==> config.mk <==
export PLATFORM = asap7
export DESIGN_NAME = imem_controller
export DESIGN_NICKNAME = d
export VERILOG_FILES = /design/src/rtl/imem_controller.sv
export SDC_FILE = /design/constraint.sdc
export NUM_CORES = 1
export LEC_CHECK = 0
export ABC_CLOCK_PERIOD_IN_PS = 200
export BUFFER_PORTS_ARGS = -buffer_cell BUFx2_ASAP7_75t_R
export CAP_MARGIN = 20
export CORE_MARGIN = 1.2
export CORE_UTILIZATION = 48
export CORNER = BC
export CTS_CLUSTER_SIZE = 40
export DETAILED_ROUTE_END_ITERATION = 7
export PLACE_DENSITY = 0.79
export SKIP_LAST_GASP = 1
export SLEW_MARGIN = 20
export SYNTH_ARGS = -nofsm -noshare
export SYNTH_HDL_FRONTEND = slang
export SYNTH_SLANG_ARGS = --single-unit
==> constraint.sdc <==
# times in ps, capacitances in fF
create_clock -name Clk -period 200 [get_ports Clk]
set_input_delay 10 -clock Clk [delete_from_list [all_inputs] [get_ports Clk]]
set_output_delay 10 -clock Clk [all_outputs]
set_load 2 [all_outputs]
==> src/rtl/imem_controller.sv <==
// imem_controller
//   Sequencer and sole owner of the CPU instruction memory port. After reset
//   the block idles; it then either streams a program into memory (LOAD) or
//   fetches one instruction per cycle into a registered output (FETCH), with
//   stall, branch redirect and halt. Because the controller is the only driver
//   of the memory address/write lines, loader writes and fetches never collide.
//
// Ports
//   Clk, Rst_n                    clock, asynchronous active-low reset
//   Load_Start/Valid/Data/Last    loader byte stream; Load_Ready = accept
//   Run                           start execution at PC=0 (IDLE/HALTED only)
//   Cpu_Stall, Branch_Taken,      fetch control from the CPU
//   Branch_Target, Halt
//   Mem_Addr/WData/WE, Mem_RData  memory port (write on Clk rise, comb read)
//   PC                            next fetch address
//   Instr, Instr_PC, Instr_Valid  registered fetched instruction and its address
//   Cpu_Run                       high while fetching
//   Load_Done, Load_Err           sticky load status
//   Load_Count                    bytes written by the current/last load
module imem_controller #(
  parameter int ADDR_W = 8,
  parameter int DATA_W = 8
) (
  input  logic              Clk,
  input  logic              Rst_n,
  input  logic              Load_Start,
  input  logic              Load_Valid,
  input  logic [DATA_W-1:0] Load_Data,
  input  logic              Load_Last,
  output logic              Load_Ready,
  input  logic              Run,
  input  logic              Cpu_Stall,
  input  logic              Branch_Taken,
  input  logic [ADDR_W-1:0] Branch_Target,
  input  logic              Halt,
  output logic [ADDR_W-1:0] Mem_Addr,
  output logic [DATA_W-1:0] Mem_WData,
  output logic              Mem_WE,
  input  logic [DATA_W-1:0] Mem_RData,
  output logic [ADDR_W-1:0] PC,
  output logic [DATA_W-1:0] Instr,
  output logic [ADDR_W-1:0] Instr_PC,
  output logic              Instr_Valid,
  output logic              Cpu_Run,
  output logic              Load_Done,
  output logic              Load_Err,
  output logic [ADDR_W:0]   Load_Count
);

  localparam logic [ADDR_W-1:0] ADDR_LAST = '1;

  typedef enum logic [1:0] {
    S_IDLE,
    S_LOAD,
    S_FETCH,
    S_HALTED
  } state_t;

  state_t state, state_next;

  logic [ADDR_W-1:0] pc;
  logic [ADDR_W-1:0] ptr;
  logic [ADDR_W:0]   load_count;
  logic              load_done;
  logic              load_err;
  logic [DATA_W-1:0] instr_p1;
  logic [ADDR_W-1:0] instr_pc_p1;
  logic              vld_p1;

  logic waiting;
  logic load_accept;
  logic fetch_adv;

  assign waiting     = (state == S_IDLE) || (state == S_HALTED);
  assign load_accept = (state == S_LOAD) && Load_Valid;
  // Normal fetch only when no higher-priority halt/branch/stall this cycle.
  assign fetch_adv   = (state == S_FETCH) && !Halt && !Branch_Taken && !Cpu_Stall;

  always_ff @(posedge Clk or negedge Rst_n) begin
    if (!Rst_n) state <= S_IDLE;
    else        state <= state_next;
  end

  always_comb begin
    state_next = state;
    Load_Ready = 1'b0;
    Mem_WE     = 1'b0;
    Mem_WData  = '0;
    Mem_Addr   = pc;
    Cpu_Run    = 1'b0;
    case (state)
      S_IDLE, S_HALTED: begin
        // Load_Start wins over Run when both are asserted.
        if (Load_Start)  state_next = S_LOAD;
        else if (Run)    state_next = S_FETCH;
      end
      S_LOAD: begin
        Load_Ready = 1'b1;
        Mem_Addr   = ptr;
        Mem_WData  = Load_Data;
        Mem_WE     = Load_Valid;
        // Overflow: the byte at the last address is still written, then stop.
        if (Load_Valid && (Load_Last || ptr == ADDR_LAST)) state_next = S_IDLE;
      end
      S_FETCH: begin
        Cpu_Run = 1'b1;
        if (Halt) state_next = S_HALTED;
      end
      default: state_next = S_IDLE;
    endcase
  end

  // Load bookkeeping: pointer, byte count and sticky status flags.
  always_ff @(posedge Clk or negedge Rst_n) begin
    if (!Rst_n) begin
      ptr        <= '0;
      load_count <= '0;
      load_done  <= 1'b0;
      load_err   <= 1'b0;
    end else if (waiting && Load_Start) begin
      ptr        <= '0;
      load_count <= '0;
      load_done  <= 1'b0;
      load_err   <= 1'b0;
    end else if (load_accept) begin
      ptr        <= ptr + 1'b1;
      load_count <= load_count + 1'b1;
      if (Load_Last)              load_done <= 1'b1;
      else if (ptr == ADDR_LAST)  load_err  <= 1'b1;
    end
  end

  // Program counter: reset to 0 on Run, redirected by branch, held on
  // halt/stall, otherwise advanced alongside each fetch.
  always_ff @(posedge Clk or negedge Rst_n) begin
    if (!Rst_n) begin
      pc <= '0;
    end else if (waiting && !Load_Start && Run) begin
      pc <= '0;
    end else if (state == S_FETCH && !Halt && Branch_Taken) begin
      pc <= Branch_Target;
    end else if (fetch_adv) begin
      pc <= pc + 1'b1;
    end
  end

  // Stage p1: registered instruction captured from the memory read of PC.
  always_ff @(posedge Clk or negedge Rst_n) begin
    if (!Rst_n) begin
      instr_p1    <= '0;
      instr_pc_p1 <= '0;
      vld_p1      <= 1'b0;
    end else if (fetch_adv) begin
      instr_p1    <= Mem_RData;
      instr_pc_p1 <= pc;
      vld_p1      <= 1'b1;
    end else if (state != S_FETCH || Halt || Branch_Taken) begin
      // Squash on branch (wrong-path fetch) and never valid outside FETCH.
      vld_p1      <= 1'b0;
    end
  end

  assign PC          = pc;
  assign Instr       = instr_p1;
  assign Instr_PC    = instr_pc_p1;
  assign Instr_Valid = vld_p1;
  assign Load_Done   = load_done;
  assign Load_Err    = load_err;
  assign Load_Count  = load_count;

endmodule

==> results of run 1 <==
-- cell families (layout without fill, tap and decap cells) --
kind of cell    after synthesis  after routing  share of synthesized area
simple gates                 97             98                      0.237
compound gates               65             65                      0.176
other cells                   1             46                    0.00117
xor+xnor                      7              7                     0.0300
flops                        46             46                      0.466
buf+inv                      65            205                     0.0893
-- area by class of cell --
class / instances / area (µm²) / area share
Sequential cell: 46 / 17.4 / 0.333
Multi-Input combinational cell: 170 / 16.9 / 0.322
Timing Repair Buffer: 146 / 11.1 / 0.212
Inverter: 51 / 2.25 / 0.0429
Tie cell: 46 / 2.01 / 0.0384
Tap cell: 64 / 1.87 / 0.0356
Clock buffer: 7 / 0.714 / 0.0136
Clock inverter: 1 / 0.102 / 0.00195
-- where the power goes --
group          total [mW]  leakage, nW  switching (mW)  internal [mW]
registers           0.511         4.97          0.0690          0.442
clock network       0.198        0.603           0.115         0.0837
logic                1.06         22.2           0.518          0.540
total                1.77         27.8           0.701           1.07
-- metal layers --
metal / track usage / routed length [µm] / vias up
M7: 0 / 0 / -
M6: 0 / 0 / 0
M5: 0.0259 / 47 / 0
M4: 0.0276 / 89 / 56
M3: 0.169 / 422 / 204
M2: 0.170 / 282 / 1724
M1: - / - / 1248
-- worst register-to-register path, stage by stage (launching register included) --
cell	delay, ps
DFFASRHQNx1	47
BUFx3	19
BUFx6f	15
OR5x1	40
OR4x1	33
XNOR2x2	23
AND2x2	14
-- through the flow --
step,setup WS (ps),TNS [ps]
after detailed placement,2.43,0
after global routing,-5.01,-6.11
after global placement,5.81,0
final,-0.539,-0.539
after floorplan,0.789,0
after CTS,-1.43,-1.43
-- flip-flops by register name, summed over array words and instances, names as in the netlist --
| signal | count |
|---|---|
| Instr_Valid | 1 |
| Load_Count | 9 |
| Instr | 8 |
| state | 2 |
| PC | 8 |
| Instr_PC | 8 |
| ptr | 8 |
| Load_Err | 1 |
| Load_Done | 1 |
-- worst max-delay path by stage --
| stage | to | slack [ps] |
|---|---|---|
| 2_1_floorplan | ptr[7]$_DFFE_PN0P_ | 0.8 |
| 4_1_cts | Load_Count[8]$_DFFE_PN0P_ | -1 |
| 3_5_place_dp | PC[6]$_DFFE_PN0P_ | 2 |
| 3_3_place_gp | PC[7]$_DFFE_PN0P_ | 6 |
| 6_report | Load_Count[8]$_DFFE_PN0P_ | -0.5 |
| 5_1_grt | Load_Count[8]$_DFFE_PN0P_ | -5 |
-- cells in the mapped netlist, drive strengths merged, types with 2 or more instances --
| master | count |
|---|---|
| AND2 | 20 |
| AND3 | 22 |
| AO21 | 32 |
| AO221 | 2 |
| AO32 | 6 |
| AOI21 | 2 |
| BUF | 14 |
| DFFASRHQN | 46 |
| INV | 51 |
| NAND2 | 18 |
| NOR2 | 7 |
| OA21 | 16 |
| OAI21 | 5 |
| OR2 | 5 |
| OR3 | 11 |
| OR4 | 10 |
| OR5 | 3 |
| XNOR2 | 5 |
| XOR2 | 2 |
-- repair_timing --
item,4_1_cts,5_1_grt
cloned,0,1
gates resized for setup,2,4
setup buffers,1,2
hold buffers,35,1
pin swaps,0,1
endpoints found under the setup margin,15,22
endpoints found under the hold margin,60,1
==> results.txt, run 1 <==
The flow ran to the end, but the final reports show violations. The final reports fail on negative setup slack. Across the run, the number of max-cap violations was 0. Leaving out fill and tap cells, the most frequent cells in the layout are BUFx2 (128), INVx1 (50), DFFASRHQNx1 (46), TIEHIx1 (46), AO21x1 (32). The worst flop-to-flop path startpoint is state[0]$_DFFE_PN0P_. The worst-skew pair later-pin latency came out at 42 ps. The synthesized instance count is 281.

The number of diodes added for antenna fixing came out at 0. The peak per-stage delay on the critical path is 47 ps. A synthesized cell averages 0.133 µm². The minimum period implied by the final worst setup slack came out at 201 ps. The path type of the worst setup path is reg -> reg. The worst hold path begins at Branch_Target[6]. The global-route usage over all layers is 0.0806. For this run, the number of Yosys warnings is 1. The number of fill cells in the layout came out at 391. The routed length per placed instance came out at 1.59 µm. The cell area power density came out at 33700 nW/µm². In this run the tool buffered the top-level ports with 87 buffer cells.

Across all layers, the routed design uses 3232 vias. On the critical path, the stage with the largest delay is an instance of DFFASRHQNx1. Of all nets on the critical path, the largest fanout is 8.

The worst setup path is captured at a register. The final layout net count is 499. The largest total area in the synthesized netlist belongs to DFFASRHQNx1. The largest net degree at the start of global routing came out at 47. The worst hold endpoint is PC[6]$_DFFE_PN0P_. Once layout is complete, the cells apart from fillers number 531. The starting utilization of the core area is 0.495. The final-report setup violation count came out at 1. The final weighted congestion in routability-driven placement is 0.559. Setup repair after global routing could not meet its margin everywhere. Relative to the synthesized area, the layout overhead comes to 40.1%. From bottom edge to top edge, the die measures 11.2 µm. The number of clock buffers inserted by TritonCTS is 5. The cell family with the largest share of critical-path delay is simple AND/OR/NAND/NOR gates. Of the cells placed in the final design, the portion with a size suffix greater than 1 is 0.445. In this run the critical register-to-register path is captured at Load_Count[8]$_DFFE_PN0P_.

The count of antenna-violating nets left after detailed routing is 0. Among all flip-flop cells after synthesis, the most frequent one is DFFASRHQNx1. The data required time at the worst endpoint is 229 ps. The floorplan die width is 11.2 µm.

The min-delay analysis places its worst path in the category in -> reg. For the worst setup path, the data arrival time is 230 ps. Ranked by total cell area, the synthesized netlist is headed by DFFASRHQNx1 (47%), AO21x1 (7.5%), INVx1 (5.9%). The maximum clock frequency is 4990 MHz.

The maximum vdd drop came out at 8.57 mV. The worst-margin pin slew is 147 ps. The maximum count of clock buffers along a single path came out at 2. The floorplan has 32 rows.

Clock-pin slew was measured on the worst setup and hold paths at 34 ps. The top cell type's share of synthesized area is 0.466. The total congestion overflow after global routing came out at 0. The reg2reg setup slack is -0.5 ps. For this run, the detailed router's first-pass iteration total came to 4. Between clock sinks in the finished design, the worst skew comes to 5.61 ps. Summed over all layers, the routed wires come to 842 µm.

The netlist area before placement is 37.4 µm². The placed instance count came out at 483. The global-route wire length before repair came out at 1.35 mm. The critical path launch point type is a register. The detail-routed via count per cell came out at 6.09.

The leakage power is 27.8 nW. The final max-slew violation count is 0. The worst slew margin relative to its limit is 0.541. The number of DRC violations after detailed routing is 0. The async set-reset flop share out of synthesis came out at 1.00.

The number of global-route vias before repair came out at 3066. The number of different library cells used by synthesis comes to 28. The initial DRC count came out at 60. Hold timing on the final database bottoms out at a slack of 0.145 ps. The clock root buffer is BUFx2. The critical path goes through BUFx3 -> BUFx6f -> OR5x1 -> OR4x1 -> XNOR2x2 -> AND2x2. The worst register-to-register path has a depth of 6. The number of buffers and inverters on the critical path came out at 2. Dividing the final minimum period by the clock period gives 1.00. The HPWL after detailed placement is 637 µm. The cell area after placement came out at 48.3 µm².

The total non-filler cell area in the finished layout is 52.4 µm². Leaving out fill and tap cells, the most frequent cell in the layout is BUFx2. The post-layout total power came out at 1.77 mW. The critical path starts at state[0]$_DFFE_PN0P_. Across all setup checks in the final design, the least slack found is -0.539 ps. The area of the die came out at 126 µm².

The portion of the post-synthesis area used by sequential elements is 0.466. The cell depth of the worst hold path is 4. The number of endpoints with negative hold slack in the final report came out at 0. The placeable core area is 75.6 µm². The total I/O pin count is 88. TritonCTS built the clock tree. The CTS sink count came out at 46.

The deepest level of the CTS H-tree is 2. The critical path runs through a total of 6 cells. The number of flip-flops and latches in the synthesized netlist came out at 46. The final cell utilization of the core is 0.693.
(Power assumes the default switching activity.)
==> run 2: changes to the inputs <==
--- a/config.mk
+++ b/config.mk
@@ -5,6 +5,7 @@
 export SDC_FILE = /design/constraint.sdc
 export NUM_CORES = 1
 export LEC_CHECK = 0
+export ABC_AREA = 1
 export ABC_CLOCK_PERIOD_IN_PS = 200
 export BUFFER_PORTS_ARGS = -buffer_cell BUFx2_ASAP7_75t_R
 export CAP_MARGIN = 20
@@ -13,7 +14,7 @@
 export CORNER = BC
 export CTS_CLUSTER_SIZE = 40
 export DETAILED_ROUTE_END_ITERATION = 7
-export PLACE_DENSITY = 0.79
+export PLACE_DENSITY = 0.78
 export SKIP_LAST_GASP = 1
 export SLEW_MARGIN = 20
 export SYNTH_ARGS = -nofsm -noshare
==> constraint.sdc (replaced) <==
# times in ps, capacitances in fF
create_clock -name Clk -period 200 [get_ports Clk]
set_input_delay 10 -clock Clk [delete_from_list [all_inputs] [get_ports Clk]]
set_output_delay 10 -clock Clk [all_outputs]
set_load 5 [all_outputs]
==> run 2 against run 1 <==
Effect of this change:
- the run ends with negative hold slack unresolved
- synthesized cell count up 8.2%
- area after synthesis rose by 7.5%
- register-to-register slack improved by 2 ps
- first-iteration DRC count up 5.0%
- count of clock-buffer cells in the layout did not move
- largest cell class is now multi-input combinational cells
- cell count grew 6.4%
- sequential power is 4.5% higher
- clock skew shrank 2.4 ps
- critical path type unchanged
- largest power group unchanged
- routed wire length grew 5.6%
- worst hold slack worse by 0.91 ps
==> results.txt, run 2 <==
The placed instance count is 507 (was 483). The path type of the worst setup path is reg -> reg (unchanged). The number of clock buffers inserted by TritonCTS is 5 (unchanged). The post-route fraction of the period consumed by the critical path is 0.992 (was 1.00). The routed length per placed instance is 1.57 µm (was 1.59 µm). Cell Chain, Critical Path: BUFx3 -> INVx4 -> NOR2x2 -> NAND2x1 -> NOR2x1 -> NOR2x1 -> OAI22x1 -> BUFx2 (was BUFx3 -> BUFx6f -> OR5x1 -> OR4x1 -> XNOR2x2 -> AND2x2).

The sequential group share of total power came to 0.273 (was 0.289). The cell area after placement was 50.9 µm² (was 48.3 µm²). The least setup slack across all paths after layout is 1.54 ps (was -0.539 ps). The reported max-cap violation count came out at 0 (unchanged).

The cell-internal power came out at 994 µW (was 1.07 mW). The switching power as a share of total power came to 0.491 (was 0.397). The routed length on M4 is 94 µm (was 89 µm). The number of endpoints with negative hold slack in the final report came out at 1 (was 0).

The kind of path behind the tightest hold check is in -> async (was in -> reg). The total non-filler cell area in the finished layout is 55.9 µm² (was 52.4 µm²). The CTS tree is built (unchanged).

The worst-skew pair later-pin latency is 41 ps (was 42 ps). The worst slew margin relative to its limit was 0.502 (was 0.541). The global-route wire length before repair is 1.44 mm (was 1.35 mm). The maximum clock frequency came to 5040 MHz (was 4990 MHz). Highest-count cells in the layout ignoring fill and taps: BUFx2 (122), INVx1 (51), NOR2x1 (51) (was BUFx2 (128), INVx1 (50), DFFASRHQNx1 (46), TIEHIx1 (46), AO21x1 (32)).

RSZ-0062 raised after global routing: yes (unchanged). Outcome: finished, violations left (unchanged). By instance count, the cell type seen most on the critical path is NOR2x1. The total congestion overflow after global routing came out at 0 (unchanged).

The worst-margin pin slew came to 159 ps (was 147 ps). The fraction of power consumed by combinational cells came out at 0.644 (was 0.599). The clock root buffer was BUFx2 (unchanged). The number of cells on the worst reg-to-reg path came out at 8 (was 6). The cell family with the largest share of critical-path delay is simple AND/OR/NAND/NOR gates (unchanged). The starting utilization of the core area is 0.497 (was 0.495). The peak per-stage delay on the critical path came to 57 ps (was 47 ps). The maximum vdd drop is 9.39 mV (was 8.57 mV). The minimum period implied by the final worst setup slack came out at 198 ps (was 201 ps). The worst slack at placement is 12.0 ps (was 2.43 ps). The area of the die came to 133 µm² (was 126 µm²).

Most frequent cells after synthesis: NOR2x1 (53), INVx1 (52), DFFASRHQNx1 (46), AO21x1 (37), NAND2x1 (26) (was INVx1 (50), DFFASRHQNx1 (46), AO21x1 (32), AND3x1 (22), AND2x2 (20)). The final weighted congestion in routability-driven placement is 0.572 (was 0.559). The maximum count of clock buffers along a single path came out at 2 (unchanged).

The most frequently used cell type in the post-synthesis netlist is NOR2x1 (was INVx1). The leakage power is 28.3 nW (was 27.8 nW). The worst clock skew came out at 3.19 ps (was 5.61 ps).

The number of flip-flops under the largest register name is 9 (unchanged). The async set-reset flop share out of synthesis is 1.00 (unchanged). The critical path launch point type is a register (unchanged). The detailed-routing iteration count for the pre-antenna-repair pass came out at 3 (was 4). The share of total power in the clock network was 0.083 (was 0.112).

The cell count along the critical path came out at 8 (was 6). The synthesized instance count came out at 304 (was 281). The category of the worst setup path capture point is a register (unchanged). The sequential cell area came to 17.4 µm² (unchanged). The netlist area before placement came out at 40.2 µm² (was 37.4 µm²).

The number of flip-flops and latches in the synthesized netlist came to 46 (unchanged). The deepest level of the CTS H-tree is 2 (unchanged). The number of placement rows is 33 (was 32). The HPWL after detailed placement came out at 672 µm (was 637 µm). The most frequent standard cell in the layout excluding fill and tap cells is BUFx2 (unchanged).

The M2 layer wirelength in the final routing came out at 311 µm (was 282 µm). The number of fill cells in the layout came to 433 (was 391). The highest net fanout along the worst path came out at 6 (was 8). The placeable core area came out at 80.8 µm² (was 75.6 µm²). The final cell utilization of the core came out at 0.692 (was 0.693). The area growth from synthesis to final layout came out at 39.1% (was 40.1%). Top cells by area in the synthesized netlist: DFFASRHQNx1 (43%), NOR2x1 (12%), AO21x1 (8.1%) (was DFFASRHQNx1 (47%), AO21x1 (7.5%), INVx1 (5.9%)). The number of synthesis warnings came out at 1 (unchanged). The data required time at the worst endpoint came out at 229 ps (about the same). The cell area power density is 35000 nW/µm² (was 33700 nW/µm²). The total I/O pin count is 88 (unchanged). The total negative slack is 0 ps (was -0.539 ps). The total area of multi-input combinational cells came out at 19.8 µm² (was 16.9 µm²).

The mean instance size in the synthesized netlist came out at 0.132 µm² (was 0.133 µm²). The number of DRC violations after detailed routing is 0 (unchanged). The final hold slack came out at -0.766 ps (was 0.145 ps). The initial DRC count came out at 63 (was 60). The fraction of layout cells with a size suffix above 1 is 0.383 (was 0.445). The arrival time reported for the critical path endpoint is 227 ps (was 230 ps). The aggregate routed wire length is 889 µm (was 842 µm).

The portion of the post-synthesis area used by sequential elements came out at 0.434 (was 0.466). The number of diodes added for antenna fixing was 0 (unchanged). The count of antenna-violating nets left after detailed routing is 0 (unchanged). The clock-pin slew on the worst setup and hold paths is 32 ps (was 34 ps).

The final layout net count came out at 531 (was 499). The count of input and output buffers came to 87 (unchanged). The global-route usage over all layers came out at 0.0809 (was 0.0806).

The count of placed standard cells in the final layout, fillers left out is 565 (was 531). The y dimension of the die is 11.6 µm (was 11.2 µm). The total number of vias came out at 3323 (was 3232).

The detail-routed via count per cell came out at 5.88 (was 6.09). The post-layout total power is 1.96 mW (was 1.77 mW). The final max-slew violation count came to 0 (unchanged). The slowest cell on the critical path is DFFASRHQNx1 (unchanged). The final-report setup violation count is 0 (was 1). The CTS sink count is 46 (unchanged). The main flop type after synthesis is DFFASRHQNx1 (unchanged). The largest net degree at the start of global routing was 47 (unchanged). The number of global-route vias before repair is 3155 (was 3066).

The cell accounting for the most synthesized area is DFFASRHQNx1 (unchanged). The routed length on M3 came out at 431 µm (was 422 µm). Violated checks: negative hold slack (was negative setup slack).

The floorplan die width is 11.6 µm (was 11.2 µm). The number of distinct library cells after synthesis is 30 (was 28). The net switching power figure is 961 µW (was 701 µW). The number of buffers and inverters on the critical path came out at 3 (was 2). The top cell type's share of synthesized area was 0.434 (was 0.466).
==> run 2: changes by cell type in the layout (fill, tap and decap cells not counted), moves of 8 or more <==
cell | before | now
OA21x2 | 16 | 6
BUFx3 | 20 | 29
OR4x1 | 9 | 1
NOR2x1 | 6 | 51
OAI21x1 | 5 | 22
OR3x1 | 10 | 0
AND2x2 | 20 | 6
AND3x1 | 21 | 11
==> run 2: logic make-up after synthesis <==
group	count (synthesis)	share of synthesized area
AND/OR/NAND/NOR	104	0.240
AO/OA/AOI/OAI	82	0.214
buffers and inverters	63	0.0783
flip-flops	46	0.434
XOR/XNOR	8	0.0319
other	1	0.00109
==> run 2: area by class of cell <==
cell class | instances | share of cell area
clock buffers | 7 | 0.00913
clock inverters | 1 | 0.00130
inverters | 56 | 0.0464
multi-input cells | 194 | 0.354
flip-flops and latches | 46 | 0.312
well taps | 66 | 0.0344
tie cells | 46 | 0.0360
repair buffers | 148 | 0.206
repair inverters | 1 | 0.000782
==> run 2: power by group through the flow <==
stage               Combinational [mW]  Sequential (mW)  Clock [mW]
detailed placement                1.14            0.545           0
floorplan                        0.880            0.534           0
global route                      1.31            0.542       0.173
global placement                  1.14            0.542           0
finish                            1.26            0.534       0.163
CTS                               1.20            0.532       0.164
==> run 2: worst paths after layout <==
kind | from | to | slack (ps)
worst max register to register | state[0]$_DFFE_PN0P_ | PC[4]$_DFFE_PN0P_ | 2
worst max-delay path | state[0]$_DFFE_PN0P_ | PC[4]$_DFFE_PN0P_ | 2
min in group Clk | Mem_RData[4] | Instr[4]$_DFFE_PN0P_ | 2
worst min-delay path | Rst_n | Instr[2]$_DFFE_PN0P_ | -0.8
max in group asynchronous | Rst_n | state[1]$_DFFE_PN0P_ | 161
worst min register to register | PC[2]$_DFFE_PN0P_ | PC[2]$_DFFE_PN0P_ | 45
==> run 2: metal layers <==
layer  global-route usage  share of wire
M7                      0              0
M6                      0              0
M5                 0.0333          0.057
M4                 0.0257           0.11
M3                  0.161           0.48
M2                  0.176           0.35
==> run 2: timing repair <==
action                                 in CTS  in global routing
cloned                                      1                  1
endpoints found under the hold margin      54                  3
setup buffers                               4                  5
hold buffers                               36                  3
pin swaps                                   0                  2
gates resized for setup                     5                 20
setup endpoints to repair                   7                 23
==> run 3: changes to the inputs <==
--- a/config.mk
+++ b/config.mk
@@ -12,6 +12,7 @@
 export CORE_MARGIN = 1.2
 export CORE_UTILIZATION = 48
 export CORNER = BC
+export CTS_BUF_LIST = BUFx16f_ASAP7_75t_R
 export CTS_CLUSTER_SIZE = 40
 export DETAILED_ROUTE_END_ITERATION = 7
 export PLACE_DENSITY = 0.78
==> run 3 against run 2 <==
Effect of this change:
- the flow now finishes without violations
- worst hold slack better by 3.4 ps
- via count down 5.1%
- largest cell class unchanged
- cell count down 6.5%
- routed wire length down 5.5%
- sequential share of layout area up 1.3 points
- sequential power up 0.9%
- non-clock buffer count down 36
- count of clock-buffer cells in the layout down 2
==> results.txt, run 3 (synthesized netlist as in run 2, its figures left out) <==
Outcome: completed (was finished, violations left). The number of DRC violations after detailed routing is 0 (unchanged). The area of the die came out at 133 µm² (unchanged). The area growth from synthesis to final layout was 33.6% (was 39.1%). The CTS sink count came to 46 (unchanged). The clock-pin slew on the worst setup and hold paths came out at 9 ps (was 32 ps).

The worst-margin pin slew came out at 151 ps (was 159 ps). The worst flop-to-flop path startpoint is state[0]$_DFFE_PN0P_ (unchanged). The most frequent standard cell in the layout excluding fill and tap cells was BUFx2 (unchanged).

The final hold slack is 2.61 ps (was -0.766 ps). The placed instance count is 507 (unchanged). The number of endpoints with negative hold slack in the final report came out at 0 (was 1). The global-route wire length before repair was 1.38 mm (was 1.44 mm). Cell Chain, Critical Path: NOR2x1 -> BUFx3 -> NOR2x1 -> AO21x1 -> BUFx2 (was BUFx3 -> INVx4 -> NOR2x2 -> NAND2x1 -> NOR2x1 -> NOR2x1 -> OAI22x1 -> BUFx2). The slowest cell on the critical path is DFFASRHQNx1 (unchanged). The number of clock buffers inserted by TritonCTS came out at 5 (unchanged).

The worst slew margin relative to its limit was 0.527 (was 0.502). The detailed-routing iteration count for the pre-antenna-repair pass is 4 (was 3). The reported max-cap violation count was 0 (unchanged). The data required time at the worst endpoint was 190 ps (was 229 ps). The worst clock skew came out at 2.44 ps (was 3.19 ps). RSZ-0062 raised after global routing: no (was yes). The global-route usage over all layers came to 0.0774 (was 0.0809). The final-report setup violation count came out at 0 (unchanged). The library cell appearing most often on the critical path is NOR2x1 (unchanged). The total number of vias came out at 3153 (was 3323). The CTS tree was built (unchanged).

The minimum period implied by the final worst setup slack is 192 ps (was 198 ps). Highest-count cells in the layout ignoring fill and taps: BUFx2 (99), INVx1 (53), NOR2x1 (53) (was BUFx2 (122), INVx1 (51), NOR2x1 (51)). The clock root buffer is BUFx16f (was BUFx2).

The maximum clock frequency came out at 5210 MHz (was 5040 MHz). The beginning of the worst hold path is Load_Valid. The count of antenna-violating nets left after detailed routing is 0 (unchanged). The total congestion overflow after global routing is 0 (unchanged).

The category of the worst setup path capture point is an output port (was register). The initial DRC count is 51 (was 63). The number of diodes added for antenna fixing is 0 (unchanged). The deepest level of the CTS H-tree is 2 (unchanged). The total I/O pin count is 88 (unchanged). The number of flip-flops under the largest register name came out at 9 (unchanged). The detail-routed via count per cell came to 5.97 (was 5.88).

The final weighted congestion in routability-driven placement came out at 0.572 (unchanged). The arrival time reported for the critical path endpoint came to 182 ps (was 227 ps). The peak per-stage delay on the critical path came out at 56 ps (was 57 ps). The leakage power is 26.9 nW (was 28.3 nW). The final max-slew violation count came to 0 (unchanged). The total negative slack is 0 ps (unchanged). The maximum count of clock buffers along a single path came out at 2 (unchanged). The placeable core area is 80.8 µm² (unchanged). The routed length per placed instance was 1.59 µm (was 1.57 µm). The count of input and output buffers is 87 (unchanged). The worst slack at placement came out at 12.0 ps (unchanged). The post-layout total power is 2.06 mW (was 1.96 mW). The largest net degree at the start of global routing came out at 47 (unchanged). The highest net fanout along the worst path is 11 (was 6). The post-route fraction of the period consumed by the critical path is 0.960 (was 0.992). The path type of the worst setup path is reg -> out (was reg -> reg). The fraction of layout cells with a size suffix above 1 was 0.318 (was 0.383).

The starting utilization of the core area came out at 0.497 (unchanged). The maximum vdd drop is 11.5 mV (was 9.39 mV). The worst-skew pair later-pin latency is 32 ps (was 41 ps). The launching element of the worst setup path is state[0]$_DFFE_PN0P_ (unchanged). The number of placement rows is 33 (unchanged). The aggregate routed wire length came out at 840 µm (was 889 µm).

The number of global-route vias before repair came out at 3031 (was 3155). The count of placed standard cells in the final layout, fillers left out is 528 (was 565). The floorplan die width came out at 11.6 µm (unchanged).

The final layout net count came out at 494 (was 531). The least setup slack across all paths after layout came to 7.97 ps (was 1.54 ps). The critical path launch point type is a register (unchanged). The HPWL after detailed placement is 672 µm (unchanged).

The cell area power density came to 38400 nW/µm² (was 35000 nW/µm²). The kind of path behind the tightest hold check is in -> reg (was in -> async). The y dimension of the die is 11.6 µm (unchanged).
## run 3: cell types whose count changed in the layout (fill, tap and decap cells not counted), moves of 2 or more
cell	before	now
BUFx6f	4	1
NOR2x2	3	1
BUFx2	122	99
NAND2x1	24	26
INVx1	51	53
NOR2x1	51	53
BUFx3	29	12
BUFx16f	0	5
NAND2x2	3	1
## run 3: what timing repair did
| item | CTS | global route |
|---|---|---|
| resized for setup | 1 | 1 |
| hold buffers | 12 | 0 |
| hold endpoints to repair | 12 | 0 |
| setup endpoints to repair | 4 | 3 |
| setup buffers | 0 | 1 |
| pin swaps | 0 | 0 |
## run 3: cell type report
class	count	area, µm²
fillers	461	27.1
flip-flops and latches	46	17.4
inverters	56	2.57
tie cells	46	2.01
repair buffers	112	8.41
multi-input cells	194	19.6
clock inverters	3	0.160
clock buffers	5	1.60
well taps	66	1.92
## run 3: worst max-delay path, delay by kind of cell, from the launching register on
family	cells	cell delay, ps
buf+inv	2	45
flops	1	56
simple gates	2	30
compound gates	1	18
## run 3: path summary, 6_finish.rpt
| check | to | slack (ps) | cells after the start |
|---|---|---|---|
| max | Mem_Addr[3] | 8 | 5 |
| min | Load_Count[4]$_DFFE_PN0P_ | 3 | 2 |
| max reg2reg | PC[1]$_DFFE_PN0P_ | 9 | 7 |
| min reg2reg | PC[2]$_DFFE_PN0P_ | 45 | 1 |
| max in group asynchronous | state[1]$_DFFE_PN0P_ | 163 | 1 |
| min in group asynchronous | Instr[2]$_DFFE_PN0P_ | 6 | 1 |
## run 3: where the power goes
part | internal, mW | switching [mW] | total (mW)
Clock | 0.232 | 0.138 | 0.370
Combinational | 0.439 | 0.714 | 1.15
Sequential | 0.439 | 0.101 | 0.539
Total | 1.11 | 0.952 | 2.06
## run 3: stage by stage
step / utilization / area (µm²)
CTS: 0.663 / 53.6
floorplan: - / 42.2
global route: 0.664 / 53.7
finish: 0.664 / 53.7
detailed placement: 0.630 / 50.9
global placement: 0.630 / 50.9
## run 3: per-layer routing
metal,global-route usage,routed length [µm],vias up
M7,0,0,-
M1,-,-,1233
M4,0.0251,91,53
M2,0.173,296,1652
M6,0,0,0
M3,0.154,404,215
M5,0.0253,47,0
